## src/rtl/rs_pkg.sv

```systemverilog
// Shared helpers for the pipelined FIFO link.
//   clog2 : ceiling log2, sizes pointers and counters
//   grace : beats that can still arrive after full_n falls, for a given number
//           of register stages on each direction of the link
package rs_pkg;

  function automatic int unsigned clog2(input int unsigned value);
    int unsigned result;
    result = 0;
    while ((64'd1 << result) < 64'(value)) begin
      result = result + 1;
    end
    return result;
  endfunction

  // One stage forward, one stage back per pipeline level, plus the beat
  // already launched on the edge where full_n is first seen low.
  function automatic int unsigned grace(input int unsigned pipe_level);
    return 2 * pipe_level + 1;
  endfunction

endpackage

```

## src/rtl/rs_sink_mem.sv

```systemverilog
// Simple dual-port storage array: synchronous write, asynchronous read.
// Ports:
//   clk    clock
//   we     write enable
//   waddr  write address
//   wdata  write data
//   raddr  read address
//   rdata  read data (combinational from raddr)
module rs_sink_mem #(
  parameter int unsigned DATA_WIDTH = 32,
  parameter int unsigned DEPTH      = 16,
  parameter int unsigned AW         = 4
) (
  input  logic                  clk,
  input  logic                  we,
  input  logic [AW-1:0]         waddr,
  input  logic [DATA_WIDTH-1:0] wdata,
  input  logic [AW-1:0]         raddr,
  output logic [DATA_WIDTH-1:0] rdata
);

  logic [DATA_WIDTH-1:0] mem [DEPTH];

  // Storage is not reset; only entries covered by the count are ever observed.
  always_ff @(posedge clk) begin
    if (we) begin
      mem[waddr] <= wdata;
    end
  end

  assign rdata = mem[raddr];

endmodule

```

## src/rtl/rs_pipelined_sink_fifo.sv

```systemverilog
// Receiving end of a pipelined FIFO handshake link. Stores every in-flight
// beat, lowers if_full_n early enough to absorb the beats still in the
// upstream register stages, and presents a first-word-fall-through interface.
// Ports:
//   clk         clock, all logic on posedge
//   reset       synchronous active-high reset
//   if_full_n   registered space-available flag toward the producer pipeline
//   if_write    beat valid from the upstream pipeline
//   if_din      beat payload
//   if_empty_n  data available (combinational from the entry count)
//   if_read     consumer pops the head entry
//   if_dout     head entry, valid while if_empty_n=1
//   overflow    sticky dropped-beat flag
// Configuration macro RS_SINK_OVF_FLAG_EN: when defined, overflow records a
// dropped beat until reset (and simulation reports it); otherwise overflow is 0.
module rs_pipelined_sink_fifo
  import rs_pkg::*;
#(
  parameter int unsigned DATA_WIDTH = 32,
  parameter int unsigned DEPTH      = 16,
  parameter int unsigned PIPE_LEVEL = 1
) (
  input  logic                  clk,
  input  logic                  reset,
  output logic                  if_full_n,
  input  logic                  if_write,
  input  logic [DATA_WIDTH-1:0] if_din,
  output logic                  if_empty_n,
  input  logic                  if_read,
  output logic [DATA_WIDTH-1:0] if_dout,
  output logic                  overflow
);

  localparam int unsigned GRACE = grace(PIPE_LEVEL);
  localparam int unsigned AW    = clog2(DEPTH);
  localparam int unsigned CW    = AW + 1;

  // Elaboration-time guard on the geometry
  if (((1 << AW) != DEPTH) || (DEPTH <= GRACE)) begin : g_bad_cfg
    $error("rs_pipelined_sink_fifo: DEPTH must be a power of 2 and > GRACE");
  end

  logic [AW-1:0] wr_ptr;
  logic [AW-1:0] rd_ptr;
  logic [CW-1:0] count;
  logic [CW-1:0] count_next;
  logic          do_read;
  logic          accept;
  logic          drop;

  // Accept/read decisions; a read frees a slot for a same-cycle write when full
  always_comb begin
    do_read    = if_read && (count != '0);
    accept     = if_write && ((count < CW'(DEPTH)) || do_read);
    drop       = if_write && !accept;
    count_next = count + CW'(accept) - CW'(do_read);
  end

  // Pointers, occupancy and the registered space flag
  always_ff @(posedge clk) begin
    if (reset) begin
      wr_ptr    <= '0;
      rd_ptr    <= '0;
      count     <= '0;
      if_full_n <= 1'b0;
    end else begin
      if (accept) begin
        wr_ptr <= wr_ptr + AW'(1);
      end
      if (do_read) begin
        rd_ptr <= rd_ptr + AW'(1);
      end
      count     <= count_next;
      if_full_n <= (count_next < CW'(DEPTH - GRACE));
    end
  end

  assign if_empty_n = (count != '0);

  rs_sink_mem #(
    .DATA_WIDTH (DATA_WIDTH),
    .DEPTH      (DEPTH),
    .AW         (AW)
  ) u_mem (
    .clk   (clk),
    .we    (accept && !reset),
    .waddr (wr_ptr),
    .wdata (if_din),
    .raddr (rd_ptr),
    .rdata (if_dout)
  );

`ifdef RS_SINK_OVF_FLAG_EN
  // Sticky record of a beat lost at full occupancy
  always_ff @(posedge clk) begin
    if (reset) begin
      overflow <= 1'b0;
    end else if (drop) begin
      overflow <= 1'b1;
    end
  end

`ifndef SYNTHESIS
  always_ff @(posedge clk) begin
    if (!reset && drop) begin
      $error("rs_pipelined_sink_fifo: beat dropped at full occupancy");
    end
  end
`endif
`else
  assign overflow = 1'b0;
  logic unused_drop;
  assign unused_drop = drop;
`endif

endmodule
```

## config.mk

```make
export PLATFORM = asap7
export DESIGN_NAME = rs_pipelined_sink_fifo
export DESIGN_NICKNAME = d
export VERILOG_FILES = /design/src/rtl/rs_pkg.sv /design/src/rtl/rs_sink_mem.sv /design/src/rtl/rs_pipelined_sink_fifo.sv
export SDC_FILE = /design/constraint.sdc
export NUM_CORES = 1
export LEC_CHECK = 0
export BUFFER_PORTS_ARGS = -buffer_cell BUFx3_ASAP7_75t_R
export CAP_MARGIN = 20
export CORE_MARGIN = 1
export CORE_UTILIZATION = 50
export CORNER = BC
export CTS_CLUSTER_DIAMETER = 40
export CTS_CLUSTER_SIZE = 40
export DETAILED_ROUTE_END_ITERATION = 8
export GPL_TIMING_DRIVEN = 0
export PLACE_DENSITY = 0.68
export SYNTH_ARGS = -nofsm -noshare
export SYNTH_HDL_FRONTEND = slang
export SYNTH_HIERARCHICAL = 1
export SYNTH_MINIMUM_KEEP_SIZE = 0
export SYNTH_SLANG_ARGS = --single-unit
```

## constraint.sdc

```tcl
# times in ps, capacitances in fF
create_clock -name clk -period 380 [get_ports clk]
set_input_delay 38 -clock clk [delete_from_list [all_inputs] [get_ports clk]]
set_output_delay 38 -clock clk [all_outputs]
set_load 2 [all_outputs]
```

### Yosys cells after proc, flatten, opt, wreduce, memory -nomap -nowiden

Memory sizes are Yosys's and may differ from the RTL's. A register that Yosys moved wholly into a read port is not among the register bits.
Index checks and enable logic that the tools add are counted.

| storage, ports and cells | value |
|---|---|
| register bits | 14 |
| memory bits (writable) | 512 |
| input port bits | 36 |
| output and inout bits | 35 |
| memories kept | 1 |

Memories:

| name | depth | width | read ports | clocked after memory_dff | write ports | RTL line | source |
|---|---|---|---|---|---|---|---|
| u_mem.mem | 16 | 32 | 1 | 1 | 1 | rs_sink_mem.sv:22 | `logic [DATA_WIDTH-1:0] mem [DEPTH];` |

| cells by class | value |
|---|---|
| add/subtract/negate cells | 4 |
| magnitude comparators | 2 |
| muxes and demuxes | 4 |
| reductions and logical operators | 6 |

Operators with widths:

| cell | number |
|---|---|
| $add 4x1->4 const B | 2 |
| $mux 4 | 2 |
| $add 5x1->5 | 1 |
| $lt 5x4->1 const B | 1 |
| $lt 5x5->1 const B | 1 |
| $reduce_bool 5->1 | 1 |
| $sub 5x1->5 | 1 |
| $logic_and 1x1->1 | 3 |
| $mux 1 | 2 |
| $logic_not 1->1 | 1 |
| $logic_or 1x1->1 | 1 |

### Logic depth before layout (Yosys ltp)

Gate-level depths: netlist of the first run.

| logic depth | value |
|---|---|
| depth after elaboration | 7 |
| depth in mapped cells | 10 |

### Modules after synthesis

Netlist of the first run, hierarchy kept.

By module, submodules not included:

| module | times used | cells an instance | area each (um^2) |
|---|---|---|---|
| rs_sink_mem | 1 | 2673 | 340.822 |
| rs_pipelined_sink_fifo | 1 | 90 | 11.154 |

### Worst setup path after synthesis of the first run

Ideal clock, no wire load.

| timing path | value |
|---|---|
| path type | register -> register |
| start point | reg count[3] |
| end point | reg if_full_n |
| arrival time | 227.9 ps |
| data required time | 364.9 ps |
| slack | 137.0 ps |
| stages on the path, launching flop included | 11 |
| path buffers | 1 |
| clock period less this slack | 243.0 ps |
| path through | DFFHQNx1 > BUFx6f > AND5x1 > OR3x2 > AO21x1 > FAx1 > INVx1 > AND3x1 > OA22x2 > AND2x2 > OA31x2 |

| between the ends | value |
|---|---|
| word-level cells in the longest chain between the ends | 7 |
| elaborated cells between the ends (all ways) | 8 |
| classes of those cells | add/sub (2); order compare (2); reduce/logical (4) |

RTL lines:

| item | RTL line | source |
|---|---|---|
| from (decl) | rs_pipelined_sink_fifo.sv:45 | `logic [CW-1:0] count;` |
| from (signal assigned) | rs_pipelined_sink_fifo.sv:73 | `count <= count_next;` |
| parallel branches: the longest is 5 deep, another holds $lt 5x5->1 | -- |  |
| $sub 5x1->5 * | rs_pipelined_sink_fifo.sv:56 | `count_next = count + CW'(accept) - CW'(do_read);` |
| $lt 5x4->1 * | rs_pipelined_sink_fifo.sv:74 | `if_full_n <= (count_next < CW'(DEPTH - GRACE));` |
| to (signal assigned) | rs_pipelined_sink_fifo.sv:74 |  |
| to (decl) | rs_pipelined_sink_fifo.sv:25 | `output logic if_full_n,` |

Mark *: on every way between the ends.
A chain may end at the register's enable or synchronous reset.

==> results.sh, run 1 <==
export IMPL_outcome="finished clean"
export IMPL_synth_yosys_seq_area_share_pct=43.6
export IMPL_io_buffers=69
export IMPL_synth_ff_latch_count=526
export IMPL_syn_nets=2800
export IMPL_power_density_nw_per_um2=14300
export IMPL_timing_critical_path_from_type="register"
export IMPL_die_h_um=28.5
export IMPL_wl_per_cell_um=2.75
export IMPL_list_of_cells_traversed_by_the_critical_path="INVx1, INVx1, BUFx2, BUFx2, OA211x2, OA33x2, AND2x2, BUFx3"
export IMPL_worst_slew_margin_rel_pct=83.1
export IMPL_fin_skew_ps=6.84
export IMPL_fillCellCount=3576
export IMPL_htree_levels=1
export IMPL_fmax_mhz=2960
export IMPL_drv_max_cap_violation_count=0
export IMPL_drive_above_1_share_pct=28.9
export IMPL_critical_path_peak_fanout=10
export IMPL_power_net_switching_mw=1.56
export IMPL_timing_critical_path_required_ps=342
export IMPL_gp_congestion=0.598
export IMPL_finish_cell_count_without_fillers=3161
export IMPL_io_pins=71
export IMPL_hp_class="in -> reg"
export IMPL_layout_cells_most_common="DFFHQNx1_ASAP7_75t_R"
export IMPL_clk_root_buffer_cell="BUFx8_ASAP7_75t_R"
export IMPL_dpl_hpwl_um=6420
export IMPL_p_comb_share_pct=30.5
export IMPL_drt_total_wl_um=8710
export IMPL_share_clk_of_total_power_pct=19.4
export IMPL_yosys_warnings=33
export IMPL_design_die_area_sq_um=814
export IMPL_insertion_delay_ps=69
export IMPL_drtPass1Iterations=4
export IMPL_drt_iter0_markers=686
export IMPL_num_rows=97
export IMPL_final_max_slew_violation_count=0
export IMPL_syn_to_final_growth_pct=6.72
export IMPL_power_switching_fraction_pct=28.9
export IMPL_sinks_on_the_clock_net=526
export IMPL_place_inst=3075
export IMPL_slowest_delay_ps=40
export IMPL_routed_via_density=7.94
export IMPL_rsz0062_at_grt="no"
export IMPL_cts_max_path_buffers=3
export IMPL_tns_ps=0
export IMPL_fin_crit_sh_pct=88.8
export IMPL_die_w_um=28.5
export IMPL_number_of_global_route_vias_before_repair=22100
export IMPL_syn_area_sq_um=352
export IMPL_num_antenna_cells=0
export IMPL_number_of_distinct_library_cells_after_synthesis=32
export IMPL_layout_min_cycle_time_ps=337
export IMPL_grt_pass1_wl_um=12800
export IMPL_static_leakage_power_nw=248
export IMPL_numCtsBuffers=17
export IMPL_detail_route_drc_violations=0
export IMPL_hold_viol_final=0
export IMPL_cts_repair_timing_setup_buffer_count=0
export IMPL_report_final_setup_viol=0
export IMPL_fin_nets=2956
export IMPL_slowest_stage="DFFHQNx1_ASAP7_75t_R"
export IMPL_criticalPathCategory="reg -> out"
export IMPL_hold_slack_ps=8.97
export IMPL_max_slew_worst_pin_slew_ps=54.2
export IMPL_ir_worst_vdd_v=0.00648
export IMPL_groute_usage_overall_pct=12.4
export IMPL_syn_avg_cell_area_sq_um=0.127
export IMPL_final_cell_mix="DFFHQNx1_ASAP7_75t_R, NOR2x1_ASAP7_75t_R, AO21x1_ASAP7_75t_R, NAND2x1_ASAP7_75t_R, INVx1_ASAP7_75t_R"
export IMPL_arrival_time_at_the_worst_endpoint_ps=299
export IMPL_syn_instance_count=2763
export IMPL_route_antenna_remaining_nets=0
export IMPL_coreArea_sq_um=693
export IMPL_detailroute_via_count=25100
export IMPL_worst_setup_hold_path_clk_slew_ps=25
export IMPL_power_internal_mw=3.83
export IMPL_initial_core_util_pct=50.8
export IMPL_largest_net_degree_at_the_start_of_global_routing=41
export IMPL_tritoncts="done"
export IMPL_crit_path_end_kind="output port"
export IMPL_p_seq_share_pct=50.1
export IMPL_grt_overflow_total=0
power groups by stage:
stage	Sequential (mW)	Combinational [mW]	Clock, mW
finish	2.70	1.64	1.04
global route	2.71	1.70	1.09
CTS	2.70	1.63	1.05
detailed placement	2.79	1.61	0
global placement	2.78	1.60	0
floorplan	2.77	1.30	0
sequential cells by signal, summed over array words and instances, names as in the netlist:
| signal | flops |
|---|---|
| count | 5 |
| if_full_n | 1 |
| rd_ptr | 4 |
| u_mem/mem | 512 |
| wr_ptr | 4 |
stage by stage:
step                util [%]  total power [mW]  instance area [sq um]  worst slack [ps]
CTS                     54.2              5.38                    376              38.9
finish                  54.2              5.39                    376              42.7
global placement        52.7              4.38                    365               119
detailed placement      52.7              4.40                    365               117
floorplan                  -              4.07                    352               137
global route            54.2              5.51                    376              31.6
cells by family after synthesis:
logic type / synth area share, %
and+or+nand+nor: 21.5
AOI/OAI and AO/OA: 24.6
buffers and inverters: 10.0
DFF: 43.6
xor gates and xnor gates: 0.278
adders and majority gates: 0.0580
other: 0.0124
cells in the mapped netlist, drive strengths merged:
cell      n  area [sq um]
OA211   257          30.0
FA        1         0.204
OR2       5         0.437
OR3       6         0.539
OA22      1         0.146
BUF     247          23.2
AND5      9          1.05
INV     279          12.2
AND3     11         0.962
OR5       1         0.117
DFFHQN  526           153
XNOR2     6         0.977
TIELO     1        0.0437
AND2     41          3.65
NOR2    454          39.7
NAND2   325          28.4
OA21     66          6.74
OA33     64          9.33
AO21    451          39.5
OAI21     4         0.467
AND4      2         0.204
OR4       3         0.306
AOI21     1         0.117
NAND3     1         0.160
OA31      1         0.219
worst paths after layout:
| path | startpoint | to | slack, ps | cells past startpoint |
|---|---|---|---|---|
| worst min-delay path | if_din[4] | u_mem/mem[0][4]$_DFFE_PP_ | 9 | 4 |
| worst min register to register | u_mem/mem[1][26]$_DFFE_PP_ | u_mem/mem[1][26]$_DFFE_PP_ | 45 | 2 |
| worst max register to register | count[4]$_SDFF_PP0_ | u_mem/mem[14][12]$_DFFE_PP_ | 125 | 7 |
| worst max-delay path | rd_ptr[0]$_SDFFE_PP0P_ | if_dout[13] | 43 | 8 |
worst max-delay path, delay by kind of cell, from the launching register on:
family                 cells  cell delay, ps
AND/OR/NAND/NOR            1              17
flip-flops                 1              40
buffers and inverters      5             101
AO/OA/AOI/OAI              2              66
area by class of cell:
| type | instances | area (sq um) | share of cell area [%] |
|---|---|---|---|
| Multi-Input combinational cell | 1710 | 163 | 43.4 |
| Sequential cell | 526 | 153 | 40.8 |
| Buffer | 247 | 23.2 | 6.16 |
| Inverter | 279 | 12.2 | 3.25 |
| Timing Repair Buffer | 137 | 11.0 | 2.93 |
| Tap cell | 243 | 7.09 | 1.89 |
| Clock buffer | 17 | 5.02 | 1.34 |
| Clock inverter | 1 | 0.554 | 0.147 |
| Tie cell | 1 | 0.0437 | 0.0116 |
layer usage:
metal / up-vias / wire (um) / track usage, %
M7: - / 2 / 0
M6: 4 / 0 / 0
M5: 6 / 104 / 1.17
M4: 99 / 864 / 1.41
M3: 1728 / 4300 / 26.1
M2: 13900 / 3440 / 31.0
M1: 9420 / - / -
timing repair:
action / 4_1_cts / 5_1_grt
resized for setup: 0 / 0
endpoints found under the hold margin: 196 / 0
hold buffers: 68 / 0
(Power assumes the default switching activity.)
==> inputs of run 2 (changes only) <==
--- a/config.mk
+++ b/config.mk
@@ -14,7 +14,7 @@
 export CTS_CLUSTER_SIZE = 40
 export DETAILED_ROUTE_END_ITERATION = 8
 export GPL_TIMING_DRIVEN = 0
-export PLACE_DENSITY = 0.68
+export PLACE_DENSITY = 0.75
 export SYNTH_ARGS = -nofsm -noshare
 export SYNTH_HDL_FRONTEND = slang
 export SYNTH_HIERARCHICAL = 1
==> constraint.sdc (replaced) <==
# times in ps, capacitances in fF
create_clock -name clk -period 350 [get_ports clk]
set_input_delay 35 -clock clk [delete_from_list [all_inputs] [get_ports clk]]
set_output_delay 35 -clock clk [all_outputs]
set_load 2 [all_outputs]
==> run 2 against run 1 <==
  * Non-clock buffer count did not move
  * First-iteration DRC count fell by 0.87%
  * Combinational power is 9% higher
  * Critical path type unchanged
==> results.sh, run 2 (synthesis results as in run 1) <==
export IMPL_outcome="finished clean"
export IMPL_ff2ff_setup_slack_ps=90
export IMPL_num_rows=97
export IMPL_route_antenna_remaining_nets=0
export IMPL_io_buffers=69
export IMPL_reg2reg_to="u_mem/mem[14][13]$_DFFE_PP_"
export IMPL_hold_path_depth=4
export IMPL_numCtsBuffers=17
export IMPL_drive_above_1_share_pct=28.9
export IMPL_cts_repair_timing_setup_buffer_count=0
export IMPL_initial_core_util_pct=50.8
export IMPL_largest_net_degree_at_the_start_of_global_routing=41
export IMPL_finish_utilization_pct=54.2
export IMPL_rsz0062_at_grt="no"
export IMPL_largest_reg_flops=512
export IMPL_rr_worst_depth=7
export IMPL_max_slew_worst_pin_slew_ps=53.1
export IMPL_clk_root_buffer_cell="BUFx8_ASAP7_75t_R"
export IMPL_worst_setup_hold_path_clk_slew_ps=27
export IMPL_fin_skew_ps=9.78
export IMPL_die_w_um=28.5
export IMPL_sinks_on_the_clock_net=526
export IMPL_drv_max_cap_violation_count=0
export IMPL_worstSetupStartpoint="rd_ptr[0]$_SDFFE_PP0P_"
export IMPL_fin_nets=2956
export IMPL_start_of_the_worst_register_to_register_path="count[4]$_SDFF_PP0_"
export IMPL_gp_congestion=0.615
export IMPL_ir_worst_vdd_v=0.00702
export IMPL_fin_crit_sh_pct=95.9
export IMPL_slowest_stage="DFFHQNx1_ASAP7_75t_R"
export IMPL_dpl_hpwl_um=6320
export IMPL_final_max_slew_violation_count=0
export IMPL_hp_class="in -> reg"
export IMPL_drt_iter0_markers=680
export IMPL_io_pins=71
export IMPL_fmax_mhz=2980
export IMPL_cp_top_family="buffers and inverters"
export IMPL_dr_wl_m3_um=4200
export IMPL_crit_path_end_kind="output port"
export IMPL_arrival_time_at_the_worst_endpoint_ps=301
export IMPL_cts_hold_buffers=68
export IMPL_design_die_area_sq_um=814
export IMPL_final_cell_mix="DFFHQNx1_ASAP7_75t_R, NOR2x1_ASAP7_75t_R, AO21x1_ASAP7_75t_R, NAND2x1_ASAP7_75t_R, INVx1_ASAP7_75t_R"
export IMPL_routed_via_density=8.04
export IMPL_worst_slew_margin_rel_pct=83.4
export IMPL_cp_num_buf_inv=5
export IMPL_report_final_setup_viol=0
export IMPL_critical_path_peak_fanout=10
export IMPL_criticalPathCategory="reg -> out"
export IMPL_groute_usage_overall_pct=12.2
export IMPL_m4_length_um=1070
export IMPL_grt_pass1_wl_um=12700
export IMPL_number_of_global_route_vias_before_repair=22500
export IMPL_htree_levels=1
export IMPL_tritoncts="done"
export IMPL_timing_critical_path_from_type="register"
export IMPL_power_density_nw_per_um2=15600
export IMPL_insertion_delay_ps=71
export IMPL_layout_min_cycle_time_ps=336
export IMPL_hold_viol_final=0
export IMPL_count_of_cell_instances_traversed_by_the_critical_path=8
export IMPL_static_leakage_power_nw=248
export IMPL_die_h_um=28.5
export IMPL_syn_to_final_growth_pct=6.72
export IMPL_detail_route_drc_violations=0
export IMPL_num_antenna_cells=0
export IMPL_cts_max_path_buffers=3
export IMPL_list_of_cells_traversed_by_the_critical_path="INVx1, INVx1, BUFx2, BUFx2, OA211x2, OA33x2, AND2x2, BUFx3"
export IMPL_drt_total_wl_um=8610
export IMPL_wl_per_cell_um=2.72
export IMPL_timing_critical_path_required_ps=315
export IMPL_fillCellCount=3498
export IMPL_reg_top3="u_mem/mem (512), count (5)"
export IMPL_pre_cts_slack_ps=92.2
export IMPL_coreArea_sq_um=693
export IMPL_grt_overflow_total=0
export IMPL_tns_ps=0
export IMPL_detailroute_via_count=25400
export IMPL_layout_cells_most_common="DFFHQNx1_ASAP7_75t_R"
export IMPL_crit_end="if_dout[8]"
export IMPL_drtPass1Iterations=4
export IMPL_wl_m2_um=3170
export IMPL_registers_top_by_ff_count="u_mem/mem"
export IMPL_slowest_delay_ps=41
export IMPL_postCtsResizedCells=0
export IMPL_final_setup_worst_slack_ps=14.5
-- run 2: worst min-delay path by stage --
stage	slack, ps	to	start
after floorplan	30	count[0]$_SDFF_PP0_	reset
after global placement	45	u_mem/mem[1][28]$_DFFE_PP_	u_mem/mem[1][28]$_DFFE_PP_
after detailed placement	45	u_mem/mem[13][10]$_DFFE_PP_	u_mem/mem[13][10]$_DFFE_PP_
after CTS	4	u_mem/mem[15][4]$_DFFE_PP_	if_din[4]
after global routing	4	wr_ptr[1]$_SDFFE_PP0P_	if_write
final	5	u_mem/mem[15][4]$_DFFE_PP_	if_din[4]
-- run 2: final cells by class --
type                       count  area (sq um)  share of cell area, %
multi-input combinational   1710           163                   43.4
sequential                   526           153                   40.8
buffer                       247          23.2                   6.16
inverter                     279          12.2                   3.25
timing repair buffer         137          11.0                   2.93
tap                          243          7.09                   1.89
clock buffer                  17          5.02                   1.34
clock inverter                 1         0.554                  0.147
tie                            1        0.0437                 0.0116
-- run 2: tightest hold or removal path, stage by stage --
cell	delay (ps)
BUFx2_ASAP7_75t_R	10
BUFx3_ASAP7_75t_R	12
BUFx2_ASAP7_75t_R	17
AO21x1_ASAP7_75t_R	16
-- run 2: report_power, final --
group	total [mW]	internal [mW]	leakage, nW	switching [mW]
Clock	1.13	0.419	5.36	0.711
Combinational	1.78	1.02	174	0.763
Sequential	2.93	2.72	69.1	0.213
Total	5.84	4.15	248	1.69
-- run 2: metrics by stage --
| stage | cells | cell area, sq um | power [mW] | hold slack (ps) |
|---|---|---|---|---|
| after floorplan | 2763 | 352 | 4.42 | 29.7 |
| after CTS | 3161 | 376 | 5.84 | 4.33 |
| final | 3161 | 376 | 5.84 | 5.08 |
| after global placement | 3075 | 365 | 4.75 | 44.9 |
| after global routing | 3161 | 376 | 5.97 | 3.89 |
| after detailed placement | 3075 | 365 | 4.77 | 44.8 |
-- run 2: per-layer routing --
layer  up-vias  share of wire [%]  global-route usage (%)
M4         126                 12                    2.20
M2       13900                 37                    29.6
M7           -                  0                       0
M1        9420                  -                       -
M6           0                  0                       0
M3        1973                 49                    25.7
M5           0                1.9                    1.67
